This design was run with a modified .lib file in place of the original IHP SG13G2 PDK's. Gate delays, capacitances and power were changed (see the excerpt below), so these are not the results of the original IHP SG13G2. The PDK's .lef, .gds and wire RC files are unchanged.

==> config.mk <==
export PLATFORM = ihp-sg13g2
export DESIGN_NAME = data_path_flat
export DESIGN_NICKNAME = d
export VERILOG_FILES = /design/src/rtl/data_path_if.sv /design/src/rtl/data_path.sv /design/src/flat_wrapper.sv
export SDC_FILE = /design/constraint.sdc
export NUM_CORES = 2
export LEC_CHECK = 0
export BUFFER_PORTS_ARGS = -buffer_cell sg13g2_buf_2
export CAP_MARGIN = 40
export CORE_MARGIN = 20
export CORE_UTILIZATION = 60
export CTS_BUF_LIST = sg13g2_buf_2 sg13g2_buf_4 sg13g2_buf_8
export CTS_CLUSTER_DIAMETER = 150
export DETAILED_ROUTE_END_ITERATION = 16
export LIB_FILES = /design/modified/sg13g2_stdcell_typ_1p20V_25C.lib
export PLACE_DENSITY = 0.91
export SYNTH_ARGS = -nofsm -noshare
export SYNTH_HDL_FRONTEND = slang
export SYNTH_SLANG_ARGS = --single-unit
==> constraint.sdc <==
create_clock -name clock -period 7.8 [get_ports clock]
set_input_delay 0.39 -clock clock [delete_from_list [all_inputs] [get_ports clock]]
set_output_delay 0.39 -clock clock [all_outputs]
set_load 0.02 [all_outputs]
==> src/rtl/data_path_if.sv <==
// Sequencer-facing control strobes and observation bus of data_path.
// Adds the SUB strobe when DATAPATH_SUB_EN is defined.
interface data_path_if;
  logic        PCout, Zlowout, Zhighout, MDRout;
  logic        Csignout, Rout, BAout;
  logic        PCin, IRin, MARin, MDRin;
  logic        Yin, Zlowin, Zhighin, Rin;
  logic        Gra, Grb, Grc;
  logic        IncPC, ADD, MD_read;
  logic        Read, Write;
`ifdef DATAPATH_SUB_EN
  logic        SUB;
`endif
  logic [31:0] Mdatain;
  logic [31:0] mem_addr, mem_wdata;
  logic        mem_read, mem_write;
  logic [31:0] bus_out, ir_out, pc_out;

  modport master (
`ifdef DATAPATH_SUB_EN
    output SUB,
`endif
    output PCout, Zlowout, Zhighout, MDRout,
    output Csignout, Rout, BAout,
    output PCin, IRin, MARin, MDRin,
    output Yin, Zlowin, Zhighin, Rin,
    output Gra, Grb, Grc,
    output IncPC, ADD, MD_read,
    output Read, Write, Mdatain,
    input  mem_addr, mem_wdata,
    input  mem_read, mem_write,
    input  bus_out, ir_out, pc_out
  );

  modport slave (
`ifdef DATAPATH_SUB_EN
    input  SUB,
`endif
    input  PCout, Zlowout, Zhighout, MDRout,
    input  Csignout, Rout, BAout,
    input  PCin, IRin, MARin, MDRin,
    input  Yin, Zlowin, Zhighin, Rin,
    input  Gra, Grb, Grc,
    input  IncPC, ADD, MD_read,
    input  Read, Write, Mdatain,
    output mem_addr, mem_wdata,
    output mem_read, mem_write,
    output bus_out, ir_out, pc_out
  );
endinterface

==> src/rtl/data_path.sv <==
// Strobe-driven 32-bit bus datapath: regfile, PC/IR/MAR/MDR/Y/Z, ALU.
// Optional subtract via DATAPATH_SUB_EN.
module data_path #(
  parameter int          REG_COUNT = 16,
  parameter logic [31:0] RESET_PC  = 32'h0
) (
  input logic        clock,
  input logic        clear,
  data_path_if.slave dp
);

  logic [31:0] rf [REG_COUNT];
  logic [31:0] pc, ir, mar, mdr, y, zlo, zhi;
  logic [31:0] bus, c_sext, sel, sum;
  logic [3:0]  ra, rb, rc, idx;
  logic [63:0] alu;

  assign ra     = ir[26:23];
  assign rb     = ir[22:19];
  assign rc     = ir[18:15];
  assign c_sext = {{13{ir[18]}}, ir[18:0]};

  always_comb begin
    idx = 4'd0;
    if (dp.Gra)      idx = ra;
    else if (dp.Grb) idx = rb;
    else if (dp.Grc) idx = rc;
  end

  assign sel = rf[idx];

  always_comb begin
    bus = '0;
    if (dp.MDRout)        bus = mdr;
    else if (dp.Zlowout)  bus = zlo;
    else if (dp.Zhighout) bus = zhi;
    else if (dp.PCout)    bus = pc;
    else if (dp.Csignout) bus = c_sext;
    else if (dp.Rout)     bus = sel;
    else if (dp.BAout)    bus = (idx == 4'd0) ? '0 : sel;
  end

  always_comb begin
    sum = '0;
    alu = '0;
    if (dp.IncPC) begin
      sum = bus + 32'd1;
      alu = {32'h0, sum};
    end
`ifdef DATAPATH_SUB_EN
    else if (dp.SUB) begin
      sum = y - bus;
      alu = {{32{sum[31]}}, sum};
    end
`endif
    else if (dp.ADD) begin
      sum = y + bus;
      alu = {{32{sum[31]}}, sum};
    end
  end

  always_ff @(posedge clock or negedge clear) begin
    if (!clear) begin
      for (int i = 0; i < REG_COUNT; i++) rf[i] <= '0;
      pc  <= RESET_PC;
      ir  <= '0;
      mar <= '0;
      mdr <= '0;
      y   <= '0;
      zlo <= '0;
      zhi <= '0;
    end else begin
      if (dp.Rin)     rf[idx] <= bus;
      if (dp.PCin)    pc  <= bus;
      if (dp.IRin)    ir  <= bus;
      if (dp.MARin)   mar <= bus;
      if (dp.MDRin)   mdr <= dp.MD_read ? dp.Mdatain : bus;
      if (dp.Yin)     y   <= bus;
      if (dp.Zlowin)  zlo <= alu[31:0];
      if (dp.Zhighin) zhi <= alu[63:32];
    end
  end

  assign dp.mem_addr  = mar;
  assign dp.mem_wdata = mdr;
  assign dp.mem_read  = dp.Read;
  assign dp.mem_write = dp.Write;
  assign dp.bus_out   = bus;
  assign dp.ir_out    = ir;
  assign dp.pc_out    = pc;

endmodule

==> src/flat_wrapper.sv <==
// flat-port wrapper written by rule: the top's interface ports become plain ports
module data_path_flat 
#(
  parameter int          REG_COUNT = 16,
  parameter logic [31:0] RESET_PC  = 32'h0
)
  (clock, clear, dp_PCout, dp_Zlowout, dp_Zhighout, dp_MDRout, dp_Csignout, dp_Rout, dp_BAout, dp_PCin, dp_IRin, dp_MARin, dp_MDRin, dp_Yin, dp_Zlowin, dp_Zhighin, dp_Rin, dp_Gra, dp_Grb, dp_Grc, dp_IncPC, dp_ADD, dp_MD_read, dp_Read, dp_Write, dp_Mdatain, dp_mem_addr, dp_mem_wdata, dp_mem_read, dp_mem_write, dp_bus_out, dp_ir_out, dp_pc_out);
  data_path_if dp_i ();
  input logic clock;
  input logic clear;
  input wire logic [$bits(dp_i.PCout)-1:0] dp_PCout;
  input wire logic [$bits(dp_i.Zlowout)-1:0] dp_Zlowout;
  input wire logic [$bits(dp_i.Zhighout)-1:0] dp_Zhighout;
  input wire logic [$bits(dp_i.MDRout)-1:0] dp_MDRout;
  input wire logic [$bits(dp_i.Csignout)-1:0] dp_Csignout;
  input wire logic [$bits(dp_i.Rout)-1:0] dp_Rout;
  input wire logic [$bits(dp_i.BAout)-1:0] dp_BAout;
  input wire logic [$bits(dp_i.PCin)-1:0] dp_PCin;
  input wire logic [$bits(dp_i.IRin)-1:0] dp_IRin;
  input wire logic [$bits(dp_i.MARin)-1:0] dp_MARin;
  input wire logic [$bits(dp_i.MDRin)-1:0] dp_MDRin;
  input wire logic [$bits(dp_i.Yin)-1:0] dp_Yin;
  input wire logic [$bits(dp_i.Zlowin)-1:0] dp_Zlowin;
  input wire logic [$bits(dp_i.Zhighin)-1:0] dp_Zhighin;
  input wire logic [$bits(dp_i.Rin)-1:0] dp_Rin;
  input wire logic [$bits(dp_i.Gra)-1:0] dp_Gra;
  input wire logic [$bits(dp_i.Grb)-1:0] dp_Grb;
  input wire logic [$bits(dp_i.Grc)-1:0] dp_Grc;
  input wire logic [$bits(dp_i.IncPC)-1:0] dp_IncPC;
  input wire logic [$bits(dp_i.ADD)-1:0] dp_ADD;
  input wire logic [$bits(dp_i.MD_read)-1:0] dp_MD_read;
  input wire logic [$bits(dp_i.Read)-1:0] dp_Read;
  input wire logic [$bits(dp_i.Write)-1:0] dp_Write;
  input wire logic [$bits(dp_i.Mdatain)-1:0] dp_Mdatain;
  output wire logic [$bits(dp_i.mem_addr)-1:0] dp_mem_addr;
  output wire logic [$bits(dp_i.mem_wdata)-1:0] dp_mem_wdata;
  output wire logic [$bits(dp_i.mem_read)-1:0] dp_mem_read;
  output wire logic [$bits(dp_i.mem_write)-1:0] dp_mem_write;
  output wire logic [$bits(dp_i.bus_out)-1:0] dp_bus_out;
  output wire logic [$bits(dp_i.ir_out)-1:0] dp_ir_out;
  output wire logic [$bits(dp_i.pc_out)-1:0] dp_pc_out;
  assign dp_i.PCout = dp_PCout;
  assign dp_i.Zlowout = dp_Zlowout;
  assign dp_i.Zhighout = dp_Zhighout;
  assign dp_i.MDRout = dp_MDRout;
  assign dp_i.Csignout = dp_Csignout;
  assign dp_i.Rout = dp_Rout;
  assign dp_i.BAout = dp_BAout;
  assign dp_i.PCin = dp_PCin;
  assign dp_i.IRin = dp_IRin;
  assign dp_i.MARin = dp_MARin;
  assign dp_i.MDRin = dp_MDRin;
  assign dp_i.Yin = dp_Yin;
  assign dp_i.Zlowin = dp_Zlowin;
  assign dp_i.Zhighin = dp_Zhighin;
  assign dp_i.Rin = dp_Rin;
  assign dp_i.Gra = dp_Gra;
  assign dp_i.Grb = dp_Grb;
  assign dp_i.Grc = dp_Grc;
  assign dp_i.IncPC = dp_IncPC;
  assign dp_i.ADD = dp_ADD;
  assign dp_i.MD_read = dp_MD_read;
  assign dp_i.Read = dp_Read;
  assign dp_i.Write = dp_Write;
  assign dp_i.Mdatain = dp_Mdatain;
  assign dp_mem_addr = dp_i.mem_addr;
  assign dp_mem_wdata = dp_i.mem_wdata;
  assign dp_mem_read = dp_i.mem_read;
  assign dp_mem_write = dp_i.mem_write;
  assign dp_bus_out = dp_i.bus_out;
  assign dp_ir_out = dp_i.ir_out;
  assign dp_pc_out = dp_i.pc_out;
  data_path #(.REG_COUNT(REG_COUNT), .RESET_PC(RESET_PC)) u_core (.clock(clock), .clear(clear), .dp(dp_i));
endmodule
==> ihp-sg13g2_excerpts/config.mk <==
# Excerpt of ihp-sg13g2/config.mk
# A value set with ?= is a default, which the design's own settings replace.
export DONT_USE_CELLS += \
sg13g2_lgcp_1 \
sg13g2_sighold \
sg13g2_slgcp_1 \
sg13g2_dfrbp_2
export IO_PLACER_V ?= Metal2
export IO_PLACER_H ?= Metal3
export MIN_ROUTING_LAYER    ?= Metal2
export MAX_ROUTING_LAYER    ?= Metal5
==> ihp-sg13g2_excerpts/tech.lef <==
# Excerpt of ihp-sg13g2/lef/sg13g2_tech.lef
LAYER Metal2
  TYPE ROUTING ;
  DIRECTION VERTICAL ;
  PITCH 0.48 ;
  WIDTH 0.20 ;
END Metal2
LAYER Metal3
  TYPE ROUTING ;
  DIRECTION HORIZONTAL ;
  PITCH 0.42 ;
  WIDTH 0.20 ;
END Metal3
LAYER Metal4
  TYPE ROUTING ;
  DIRECTION VERTICAL ;
  PITCH 0.48 ;
  WIDTH 0.20 ;
END Metal4
LAYER Metal5
  TYPE ROUTING ;
  DIRECTION HORIZONTAL ;
  PITCH 0.42 ;
  WIDTH 0.20 ;
END Metal5
# Excerpt of ihp-sg13g2/lef/sg13g2_stdcell.lef
SITE CoreSite
  CLASS CORE ;
  SIZE 0.48 BY 3.78 ;
END CoreSite
==> ihp-sg13g2_excerpts/setRC.tcl <==
# Excerpt of ihp-sg13g2/setRC.tcl
# kohm/um and pF/um, for estimates until the routed wires are extracted.
set_layer_rc -layer Metal2 -resistance 2.53519E-03 -capacitance 1.69121E-04
set_layer_rc -layer Metal3 -resistance 1.54329E-03 -capacitance 1.82832E-04
set_layer_rc -layer Metal4 -resistance 6.31424E-04 -capacitance 1.66454E-04
set_layer_rc -layer Metal5 -resistance 6.84051E-04 -capacitance 8.57431E-05
set_wire_rc -signal -resistance 2.07259E-03 -capacitance 1.73072E-04
set_wire_rc -clock -resistance 2.48603E-03 -capacitance 1.44812E-04
==> ihp-sg13g2_excerpts/modified/cells.lib <==
/* modified .lib (not the original values) */
/* An excerpt, not the whole library; the values are the modified ones that the flow read. It holds,
   for a selection of cell families, the type with the most instances after synthesis. Some cells of
   the worst setup path after layout are included. Delay tables are given for some arcs of that
   path, cut to the rows and columns near its slews and loads. Of an arc's conditions, only those
   that set its delay on the path are kept. The other tables are samples, cut to their first index
   points. Other cells, attributes and tables are omitted. */
/* /design/modified/sg13g2_stdcell_typ_1p20V_25C.lib (modified) */
library (sg13g2_stdcell_typ_1p20V_25C) {
  delay_model : table_lookup;
  capacitive_load_unit (1,pf);
  leakage_power_unit : "1pW";
  time_unit : "1ns";
  voltage_unit : "1V";
  input_threshold_pct_fall : 50;
  input_threshold_pct_rise : 50;
  nom_voltage : 1.2;
  output_threshold_pct_fall : 50;
  output_threshold_pct_rise : 50;
  slew_lower_threshold_pct_fall : 20;
  slew_lower_threshold_pct_rise : 20;
  slew_upper_threshold_pct_fall : 80;
  slew_upper_threshold_pct_rise : 80;
  power_lut_template (POWER_7x7ds1) {
    variable_1 : input_transition_time;
    variable_2 : total_output_net_capacitance;
  }
  lu_table_template (TIMING_DELAY_7x7ds1) {
    variable_1 : input_net_transition;
    variable_2 : total_output_net_capacitance;
  }
  power_lut_template (passive_POWER_7x1ds1) {
    variable_1 : input_transition_time;
  }
  cell (sg13g2_a21oi_1) {
    area : 9.072;
    cell_leakage_power : 89.2921;
    pin (Y) {
      direction : "output";
      function : "!((A1*A2)+B1)";
      max_capacitance : 0.3;
      internal_power () {
        related_pin : "B1";
        rise_power (POWER_7x7ds1) {
          index_1 ("0.0186, 0.0966");
          index_2 ("0.001, 0.0234, 0.039");
          values ( \
            "0.00385836, 0.00462819, 0.00455718", \
            "0.0037561, 0.00420002, 0.00428265" \
          );
        }
      }
    }
    pin (A1) {
      direction : "input";
      capacitance : 0.00346601;
    }
    pin (A2) {
      direction : "input";
      capacitance : 0.00350691;
    }
    pin (B1) {
      direction : "input";
      capacitance : 0.00331003;
    }
  }
  cell (sg13g2_a21oi_2) {
    area : 14.5152;
    pin (Y) {
      direction : "output";
      function : "!((A1*A2)+B1)";
      max_capacitance : 0.6;
      timing () {
        related_pin : "A1";
        timing_sense : negative_unate;
        timing_type : combinational;
        cell_rise (TIMING_DELAY_7x7ds1) {
          index_1 ("0.174, 0.3294");
          index_2 ("0.001, 0.0468");
          values ( \
            "0.138012, 0.409396", \
            "0.163725, 0.491411" \
          );
        }
      }
    }
    pin (A1) {
      direction : "input";
      capacitance : 0.006685;
    }
    pin (A2) {
      direction : "input";
      capacitance : 0.00699232;
    }
    pin (B1) {
      direction : "input";
      capacitance : 0.00648613;
    }
  }
  cell (sg13g2_and2_1) {
    area : 9.072;
    cell_leakage_power : 75.6855;
    pin (X) {
      direction : "output";
      function : "(A*B)";
      max_capacitance : 0.3;
    }
    pin (A) {
      direction : "input";
      capacitance : 0.00272054;
    }
    pin (B) {
      direction : "input";
      capacitance : 0.00271365;
    }
  }
  cell (sg13g2_and4_1) {
    area : 14.5152;
    pin (X) {
      direction : "output";
      function : "(A*B*C*D)";
      max_capacitance : 0.3;
      timing () {
        related_pin : "C";
        timing_sense : positive_unate;
        timing_type : combinational;
        cell_rise (TIMING_DELAY_7x7ds1) {
          index_1 ("0.0966, 0.174");
          index_2 ("0.001, 0.0234");
          values ( \
            "0.175464, 0.264813", \
            "0.19855, 0.289128" \
          );
        }
      }
    }
    pin (A) {
      direction : "input";
      capacitance : 0.00253565;
    }
    pin (B) {
      direction : "input";
      capacitance : 0.0026705;
    }
    pin (C) {
      direction : "input";
      capacitance : 0.00266557;
    }
    pin (D) {
      direction : "input";
      capacitance : 0.00267409;
    }
  }
  cell (sg13g2_buf_1) {
    area : 7.2576;
    cell_leakage_power : 73.9124;
    pin (X) {
      direction : "output";
      function : "A";
      max_capacitance : 0.3;
      timing () {
        related_pin : "A";
        timing_sense : positive_unate;
        timing_type : combinational;
        cell_rise (TIMING_DELAY_7x7ds1) {
          index_1 ("0.174, 0.3294, 0.6408");
          index_2 ("0.0234, 0.039, 0.0648");
          values ( \
            "0.285201, 0.357953, 0.478086", \
            "0.338516, 0.411131, 0.530721", \
            "0.415843, 0.487835, 0.607274" \
          );
        }
      }
    }
    pin (A) {
      direction : "input";
      capacitance : 0.00235393;
    }
  }
  cell (sg13g2_dfrbpq_1) {
    area : 48.9888;
    cell_leakage_power : 214.417;
    pin (Q) {
      direction : "output";
      function : "IQ";
      max_capacitance : 0.3;
      timing () {
        related_pin : "CLK";
        timing_sense : non_unate;
        timing_type : rising_edge;
        cell_rise (TIMING_DELAY_7x7ds1) {
          index_1 ("0.0186, 0.0966, 0.174");
          index_2 ("0.039, 0.0648, 0.108");
          values ( \
            "0.370821, 0.471439, 0.638798", \
            "0.424388, 0.524504, 0.691974", \
            "0.460139, 0.560241, 0.727658" \
          );
        }
      }
    }
    pin (CLK) {
      direction : "input";
      capacitance : 0.00288047;
      internal_power () {
        rise_power (passive_POWER_7x1ds1) {
          index_1 ("0.0186, 0.0966, 0.174");
          values ( \
            "0.0159074, 0.0153511, 0.0153891" \
          );
        }
      }
    }
    pin (D) {
      direction : "input";
      capacitance : 0.0014764;
    }
    pin (RESET_B) {
      direction : "input";
      capacitance : 0.00529013;
    }
    ff (IQ,IQN) {
      clear : "RESET_B'";
      clocked_on : "CLK";
      next_state : "D";
    }
  }
  cell (sg13g2_inv_1) {
    area : 5.4432;
    cell_leakage_power : 31.5016;
    pin (Y) {
      direction : "output";
      function : "!(A)";
      max_capacitance : 0.3;
      timing () {
        related_pin : "A";
        timing_sense : negative_unate;
        timing_type : combinational;
        cell_rise (TIMING_DELAY_7x7ds1) {
          index_1 ("0.0186, 0.0966");
          index_2 ("0.001, 0.0234");
          values ( \
            "0.0296132, 0.122252", \
            "0.0573601, 0.183426" \
          );
        }
      }
    }
    pin (A) {
      direction : "input";
      capacitance : 0.00355564;
    }
  }
  cell (sg13g2_mux4_1) {
    area : 38.1024;
    cell_leakage_power : 246.437;
    pin (X) {
      direction : "output";
      function : "(A0*(!S0*!S1))+(A1*(S0*!S1))+(A2*(!S0*S1))+(A3*(S0*S1))";
      max_capacitance : 0.3;
      timing () {
        related_pin : "A0";
        timing_sense : positive_unate;
        timing_type : combinational;
        cell_rise (TIMING_DELAY_7x7ds1) {
          index_1 ("0.0186, 0.0966, 0.174");
          index_2 ("0.001, 0.0234, 0.039");
          values ( \
            "0.261237, 0.412633, 0.49807", \
            "0.323847, 0.4755, 0.560969", \
            "0.376206, 0.529659, 0.615169" \
          );
        }
      }
      internal_power () {
        related_pin : "S1";
        rise_power (POWER_7x7ds1) {
          index_1 ("0.0186, 0.0966, 0.174");
          index_2 ("0.001, 0.0234");
          values ( \
            "0.00944432, 0.0098243", \
            "0.00981693, 0.0102772", \
            "0.0101623, 0.0105104" \
          );
        }
      }
    }
    pin (A0) {
      direction : "input";
      capacitance : 0.00317194;
    }
    pin (A1) {
      direction : "input";
      capacitance : 0.0031461;
    }
    pin (A2) {
      direction : "input";
      capacitance : 0.0031704;
    }
    pin (A3) {
      direction : "input";
      capacitance : 0.0032408;
    }
    pin (S0) {
      direction : "input";
      capacitance : 0.00940361;
    }
    pin (S1) {
      direction : "input";
      capacitance : 0.00572058;
    }
  }
  cell (sg13g2_nand2_1) {
    area : 7.2576;
    cell_leakage_power : 66.6214;
    pin (Y) {
      direction : "output";
      function : "!(A*B)";
      max_capacitance : 0.3;
    }
    pin (A) {
      direction : "input";
      capacitance : 0.0032611;
    }
    pin (B) {
      direction : "input";
      capacitance : 0.00336528;
    }
  }
  cell (sg13g2_nand4_1) {
    area : 10.8864;
    pin (Y) {
      direction : "output";
      function : "!(A*B*C*D)";
      max_capacitance : 0.3;
      timing () {
        related_pin : "D";
        timing_sense : negative_unate;
        timing_type : combinational;
        cell_fall (TIMING_DELAY_7x7ds1) {
          index_1 ("0.0186, 0.0966, 0.174, 0.3294");
          index_2 ("0.001, 0.0234, 0.039, 0.0648");
          values ( \
            "0.0929111, 0.292197, 0.429452, 0.655787", \
            "0.121849, 0.324783, 0.462442, 0.689693", \
            "0.14168, 0.351048, 0.48931, 0.716526", \
            "0.170789, 0.396497, 0.538235, 0.767124" \
          );
        }
      }
    }
    pin (A) {
      direction : "input";
      capacitance : 0.00324426;
    }
    pin (B) {
      direction : "input";
      capacitance : 0.00340168;
    }
    pin (C) {
      direction : "input";
      capacitance : 0.00342285;
    }
    pin (D) {
      direction : "input";
      capacitance : 0.00338925;
    }
  }
  cell (sg13g2_nor2_1) {
    area : 7.2576;
    cell_leakage_power : 37.3156;
    pin (Y) {
      direction : "output";
      function : "!(A+B)";
      max_capacitance : 0.3;
      timing () {
        related_pin : "B";
        timing_sense : negative_unate;
        timing_type : combinational;
        cell_rise (TIMING_DELAY_7x7ds1) {
          index_1 ("0.0186, 0.0966");
          index_2 ("0.001, 0.0234");
          values ( \
            "0.0492667, 0.233359", \
            "0.0810624, 0.282431" \
          );
        }
      }
    }
    pin (A) {
      direction : "input";
      capacitance : 0.00395288;
    }
    pin (B) {
      direction : "input";
      capacitance : 0.00379478;
    }
  }
  cell (sg13g2_o21ai_1) {
    area : 9.072;
    cell_leakage_power : 97.5128;
    pin (Y) {
      direction : "output";
      function : "!((A1+A2)*B1)";
      max_capacitance : 0.3;
      timing () {
        related_pin : "B1";
        timing_sense : negative_unate;
        timing_type : combinational;
        when : "(!A1 * A2)";
        cell_rise (TIMING_DELAY_7x7ds1) {
          index_1 ("0.0966, 0.174");
          index_2 ("0.001, 0.0234");
          values ( \
            "0.0664894, 0.19585", \
            "0.0831414, 0.243989" \
          );
        }
      }
    }
    pin (A1) {
      direction : "input";
      capacitance : 0.00401214;
    }
    pin (A2) {
      direction : "input";
      capacitance : 0.00397531;
    }
    pin (B1) {
      direction : "input";
      capacitance : 0.00381946;
    }
  }
  cell (sg13g2_or2_1) {
    area : 9.072;
    cell_leakage_power : 55.1496;
    pin (X) {
      direction : "output";
      function : "(A+B)";
      max_capacitance : 0.3;
    }
    pin (A) {
      direction : "input";
      capacitance : 0.00357969;
    }
    pin (B) {
      direction : "input";
      capacitance : 0.00333082;
    }
  }
  cell (sg13g2_or4_1) {
    area : 14.5152;
    pin (X) {
      direction : "output";
      function : "(A+B+C+D)";
      max_capacitance : 0.3;
      timing () {
        related_pin : "C";
        timing_sense : positive_unate;
        timing_type : combinational;
        cell_rise (TIMING_DELAY_7x7ds1) {
          index_1 ("0.174, 0.3294");
          index_2 ("0.001, 0.0234, 0.039, 0.0648");
          values ( \
            "0.159902, 0.245468, 0.299558, 0.388569", \
            "0.20664, 0.295812, 0.349957, 0.437892" \
          );
        }
      }
    }
    pin (A) {
      direction : "input";
      capacitance : 0.00375238;
    }
    pin (B) {
      direction : "input";
      capacitance : 0.00362087;
    }
    pin (C) {
      direction : "input";
      capacitance : 0.00357337;
    }
    pin (D) {
      direction : "input";
      capacitance : 0.00345432;
    }
  }
  cell (sg13g2_xnor2_1) {
    area : 14.5152;
    cell_leakage_power : 114.913;
    pin (Y) {
      direction : "output";
      function : "!(A^B)";
      max_capacitance : 0.3;
      timing () {
        related_pin : "B";
        timing_sense : positive_unate;
        timing_type : combinational;
        when : "A";
        cell_rise (TIMING_DELAY_7x7ds1) {
          index_1 ("0.0966, 0.174");
          index_2 ("0.001, 0.0234");
          values ( \
            "0.169559, 0.285039", \
            "0.205638, 0.322628" \
          );
        }
      }
    }
    pin (A) {
      direction : "input";
      capacitance : 0.0062964;
    }
    pin (B) {
      direction : "input";
      capacitance : 0.00569891;
    }
  }
}
(results with the modified .lib)
Use of the excerpt's cells after synthesis.
Cells by type: dfrbpq_1 (number 705, total area 34537.1 um^2); a21oi_1 (number 475, total area 4309.2 um^2); nor2_1 (number 475, total area 3447.4 um^2); o21ai_1 (number 407, total area 3692.3 um^2); nand2_1 (number 380, total area 2757.9 um^2); buf_1 (number 306, total area 2220.8 um^2); mux4_1 (number 122, total area 4648.5 um^2); inv_1 (number 102, total area 555.2 um^2); xnor2_1 (number 66, total area 958.0 um^2); and2_1 (number 37, total area 335.7 um^2); nand4_1 (number 22, total area 239.5 um^2); a21oi_2 (number 10, total area 145.2 um^2); or2_1 (number 9, total area 81.6 um^2); and4_1 (number 6, total area 87.1 um^2); or4_1 (number 3, total area 43.5 um^2); types not in the excerpt (21) (number 488, total area 6449.1 um^2); total (number 3613, total area 64508.1 um^2).

Cell delays on the worst setup path of the routed design. With extracted wires. A load is pins plus wire; the timer also models wire resistance, so a delay can differ from the table's value at that load.

Path kind: reg-to-reg. Launch clock arrival: 0.6945 ns.

Arc by arc: dfrbpq_1 (timing arc CLK to Q, transitions rise to rise, wire delay to the input 0.0000 ns, input transition 0.0621 ns, output load 0.0488 pF, cell delay 0.4377 ns, arrival at the output 1.1322 ns); nand3b_1 (timing arc C to Y, transitions rise to fall, wire delay to the input 0.0021 ns, input transition 0.2829 ns, output load 0.0217 pF, cell delay 0.3040 ns, arrival at the output 1.4383 ns); a21oi_2 (timing arc A1 to Y, transitions fall to rise, wire delay to the input 0.0002 ns, input transition 0.2478 ns, output load 0.0138 pF, cell delay 0.2336 ns, arrival at the output 1.6721 ns); buf_2 (timing arc A to X, transitions rise to rise, wire delay to the input 0.0000 ns, input transition 0.1647 ns, output load 0.0596 pF, cell delay 0.3422 ns, arrival at the output 2.0144 ns); buf_1 (timing arc A to X, transitions rise to rise, wire delay to the input 0.0003 ns, input transition 0.2146 ns, output load 0.0347 pF, cell delay 0.3514 ns, arrival at the output 2.3661 ns); buf_1 (timing arc A to X, transitions rise to rise, wire delay to the input 0.0007 ns, input transition 0.2465 ns, output load 0.0281 pF, cell delay 0.3317 ns, arrival at the output 2.6985 ns); a21oi_1 (timing arc B1 to Y, transitions rise to fall, wire delay to the input 0.0002 ns, input transition 0.2026 ns, output load 0.0104 pF, cell delay 0.1770 ns, arrival at the output 2.8757 ns); a221oi_1 (timing arc A2 to Y, transitions fall to rise, wire delay to the input 0.0002 ns, input transition 0.1884 ns, output load 0.0097 pF, cell delay 0.4338 ns, arrival at the output 3.3097 ns); or4_1 (timing arc C to X, transitions rise to rise, wire delay to the input 0.0002 ns, input transition 0.3243 ns, output load 0.0364 pF, cell delay 0.3382 ns, arrival at the output 3.6480 ns); a21oi_2 (timing arc A1 to Y, transitions rise to fall, wire delay to the input 0.0019 ns, input transition 0.1932 ns, output load 0.0224 pF, cell delay 0.2529 ns, arrival at the output 3.9029 ns); buf_1 (timing arc A to X, transitions fall to fall, wire delay to the input 0.0002 ns, input transition 0.1937 ns, output load 0.0680 pF, cell delay 0.4451 ns, arrival at the output 4.3482 ns); nor3_1 (timing arc C to Y, transitions fall to rise, wire delay to the input 0.0004 ns, input transition 0.3575 ns, output load 0.0068 pF, cell delay 0.2648 ns, arrival at the output 4.6134 ns); [... 2 more ...]; buf_8 (timing arc A to X, transitions rise to rise, wire delay to the input 0.0001 ns, input transition 0.2519 ns, output load 0.0260 pF, cell delay 0.2447 ns, arrival at the output 5.4944 ns); nand4_1 (timing arc D to Y, transitions rise to fall, wire delay to the input 0.0012 ns, input transition 0.0612 ns, output load 0.0107 pF, cell delay 0.1959 ns, arrival at the output 5.6916 ns); nor4_2 (timing arc C to Y, transitions fall to rise, wire delay to the input 0.0001 ns, input transition 0.1979 ns, output load 0.0108 pF, cell delay 0.2732 ns, arrival at the output 5.9649 ns); nand4_1 (timing arc D to Y, transitions rise to fall, wire delay to the input 0.0002 ns, input transition 0.2341 ns, output load 0.0289 pF, cell delay 0.4173 ns, arrival at the output 6.3823 ns); nor3_2 (timing arc C to Y, transitions fall to rise, wire delay to the input 0.0005 ns, input transition 0.3923 ns, output load 0.0200 pF, cell delay 0.3147 ns, arrival at the output 6.6976 ns); nand2_1 (timing arc B to Y, transitions rise to fall, wire delay to the input 0.0003 ns, input transition 0.2808 ns, output load 0.0202 pF, cell delay 0.2356 ns, arrival at the output 6.9334 ns); or4_1 (timing arc D to X, transitions fall to fall, wire delay to the input 0.0003 ns, input transition 0.2006 ns, output load 0.0112 pF, cell delay 0.2941 ns, arrival at the output 7.2278 ns); nor2_1 (timing arc B to Y, transitions fall to rise, wire delay to the input 0.0000 ns, input transition 0.0899 ns, output load 0.0069 pF, cell delay 0.1308 ns, arrival at the output 7.3587 ns); xnor2_1 (timing arc B to Y, transitions rise to rise, wire delay to the input 0.0001 ns, input transition 0.1729 ns, output load 0.0045 pF, cell delay 0.2233 ns, arrival at the output 7.5820 ns); nand2_1 (timing arc B to Y, transitions rise to fall, wire delay to the input 0.0000 ns, input transition 0.2392 ns, output load 0.0132 pF, cell delay 0.1744 ns, arrival at the output 7.7564 ns); o21ai_1 (timing arc B1 to Y, transitions fall to rise, wire delay to the input 0.0000 ns, input transition 0.1571 ns, output load 0.0038 pF, cell delay 0.0987 ns, arrival at the output 7.8552 ns); and4_1 (timing arc C to X, transitions rise to rise, wire delay to the input 0.0000 ns, input transition 0.1120 ns, output load 0.0033 pF, cell delay 0.1893 ns, arrival at the output 8.0445 ns).

Data arrival time: 8.0446 ns. Data required time: 8.3404 ns. Setup slack: 0.2959 ns.

(results with the modified .lib)
==> run metrics <==
# fillers 4415; 1st-iter DRT viols 3713; Setup CP Type reg -> reg; via-per-instance ratio 7.98; drt first pass iters 6; GR Util Metal3 0.218; area leader, netlist dfrbpq_1; area of the core 106000 µm²; Port Buffers 214; # Taps 0; synth unique cells 36; Critical Path RT 8340 ps; global route hottest layer Metal2; placer congestion estimate 0.598; failing checks max-fanout violations; count leader, synth dfrbpq_1; total grt overflow 0; All-Layer GR Usage 0.156; H-tree depth 4; initial antenna violation count 0; r2r worst-path depth 25; share of cells above drive strength 1 0.0991; slew margin rel. 0.528; prevailing post-synth register cell dfrbpq_1; Starting Density 0.606; CTS Buffer Depth 3; crit path max fanout 8; final hold violations 0; crit share post-route 0.962; Cells after Synth 3613; P per Cell Area 228 nW/µm²; Period minus WS final 7500 ps; R2R Path End u_core.zlo[31]; maximum vdd drop 5.77 mV; Die X 368 µm; Metal4 track demand over resource 0.0365; Netlist Area Pre-Place 64500 µm²; first-pass GRT wire length 246000 µm; Critical Path AT 8040 ps; min-delay worst type in -> reg; CTS root buf buf_8; Worst Hold Launch dp_Mdatain[7]; placed wire-length estimate 122000 µm; clock slew at reported path FFs 60 ps; Worst setup SP type flop; Final setup viols 0; TritonCTS buffer count 106; register-to-register setup slack 300 ps; fmax 133 MHz; Synth top area share 0.535; Synth Area per Inst 17.9 µm²; final slew viol count 0; Antenna diodes 0; die area 135000 µm²; ranking of synthesized cells by area dfrbpq_1 (54%), mux4_1 (7.2%), a21oi_1 (6.7%); post-layout util 0.661; Die Y 368 µm; max-fanout violation count 1; total number of vias 33200; DP Cell Count 4014; mean routed wirelength per cell 40.9 µm; row cnt 86; Sink Count 705; Post-DRT Antenna Nets 0; # IOs 219; CTS tree done; P&R area growth vs syn 9.00%; sequential-to-total area share from yosys stat 0.535; post-route DRC violation count 0; clock latency on the worst-skew pair 720 ps; Pleak 2.07 µW; Synth Warn # 1; drt total wl 170000 µm; Critical Path End u_core.zlo[31]; Worst Tran Pin Value 1180 ps; element type at the critical path end flop; Tot Pwr 16000 µW; Synth top cells by count dfrbpq_1 (705), a21oi_1 (475), nor2_1 (475), o21ai_1 (407), nand2_1 (380); Metal2 Use GR 0.389; largest net degree at the start of global routing 17; status finished, violations left; vias in the first global route 30500; fin cells 4156; final net count 4206; max-cap violations 0; R2R Path Start u_core.dp.ir_out[16]; Syn Nets 3670; Setup Skew 35.5 ps; worst setup path start u_core.dp.ir_out[16]; post-synthesis register bit count 705
[cells by family after synthesis]
| family | count (synthesis) | share of synthesized area |
|---|---|---|
| flip-flops | 705 | 0.535 |
| AND/OR/NAND/NOR | 1083 | 0.132 |
| buffers and inverters | 504 | 0.0652 |
| multiplexers | 211 | 0.0971 |
| XOR/XNOR | 73 | 0.0164 |
| AO/OA/AOI/OAI | 1037 | 0.154 |
[routing by layer]
layer	part of all wire	routed length (µm)
Metal4	0.15	24700
Metal3	0.40	68100
Metal2	0.45	76600
Metal5	0.0042	720
[what timing repair did]
item,in CTS,in global routing
endpoints found under the setup margin,6,8
pin swaps,1,16
hold endpoints to repair,3,2
hold buffers,3,2
resized for setup,2,25
setup buffers,1,21
[cell type report]
class	count	area [µm²]	share of cell area
Sequential cell	705	34500	0.491
Timing Repair Buffer	829	6710	0.0954
Clock inverter	1	10.9	0.000155
Multi-Input combinational cell	2404	25800	0.367
Clock buffer	114	2670	0.0380
Inverter	103	562	0.00800
[layout by cell type (no fill, tap or decap), drive strengths merged]
master	netlist	final
a21o	27	27
a21oi	485	485
a221oi	41	41
a22oi	77	77
and2	37	37
and3	13	13
and4	6	6
buf	401	938
dfrbpq	705	705
dlygate4sd3	0	5
inv	103	104
mux2	89	89
mux4	122	122
nand2	380	380
nand2b	33	33
nand3	39	39
nand3b	8	8
nand4	22	22
nor2	475	475
nor2b	20	20
nor3	23	23
nor4	13	13
o21ai	407	407
or2	9	9
or3	2	2
or4	3	3
xnor2	66	66
xor2	7	7
[critical path: stages (launching register included)]
cell      delay [ps]
dfrbpq_1         440
nand3b_1         300
a21oi_2          230
buf_2            340
buf_1            350
buf_1            330
a21oi_1          180
a221oi_1         430
or4_1            340
a21oi_2          250
buf_1            450
nor3_1           260
nand4_1          360
nor4_2           270
buf_8            240
nand4_1          200
nor4_2           270
nand4_1          420
nor3_2           310
nand2_1          240
or4_1            290
nor2_1           130
xnor2_1          220
nand2_1          170
o21ai_1          100
and4_1           190
[power by group]
part           internal (µW)  total (µW)  switching (µW)
Sequential              9760       10500             756
Combinational           1590        3270            1680
Clock                   1280        2240             953
[state kept, by name, indices dropped and copies added (netlist names)]
name / cells
u_core.dp.ir_out: 32
u_core.dp.mem_addr: 32
u_core.dp.mem_wdata: 32
u_core.dp.pc_out: 32
u_core.rf: 512
u_core.y: 32
u_core.zhi: 1
u_core.zlo: 32
[worst min-delay path by stage]
stage / end / cells after the start
after detailed placement: u_core.rf[6] / 2
after global routing: u_core.dp.mem_wdata[20] / 5
final: u_core.dp.mem_wdata[7] / 5
after CTS: u_core.zlo[30] / 3
after floorplan: u_core.rf[321] / 2
after global placement: u_core.rf[50] / 2
[per-stage QoR]
step,setup slack (ps),area (µm²),setup TNS (ps),hold slack [ps]
after floorplan,1240,64500,0,371
after global placement,-7.92,67300,-7.92,386
after detailed placement,-455,67300,-1950,391
after CTS,34.4,70000,0,5.99
after global routing,-118,70300,-243,16.1
final,296,70300,0,57.4
No activity file was read; power rests on OpenSTA's default activity.
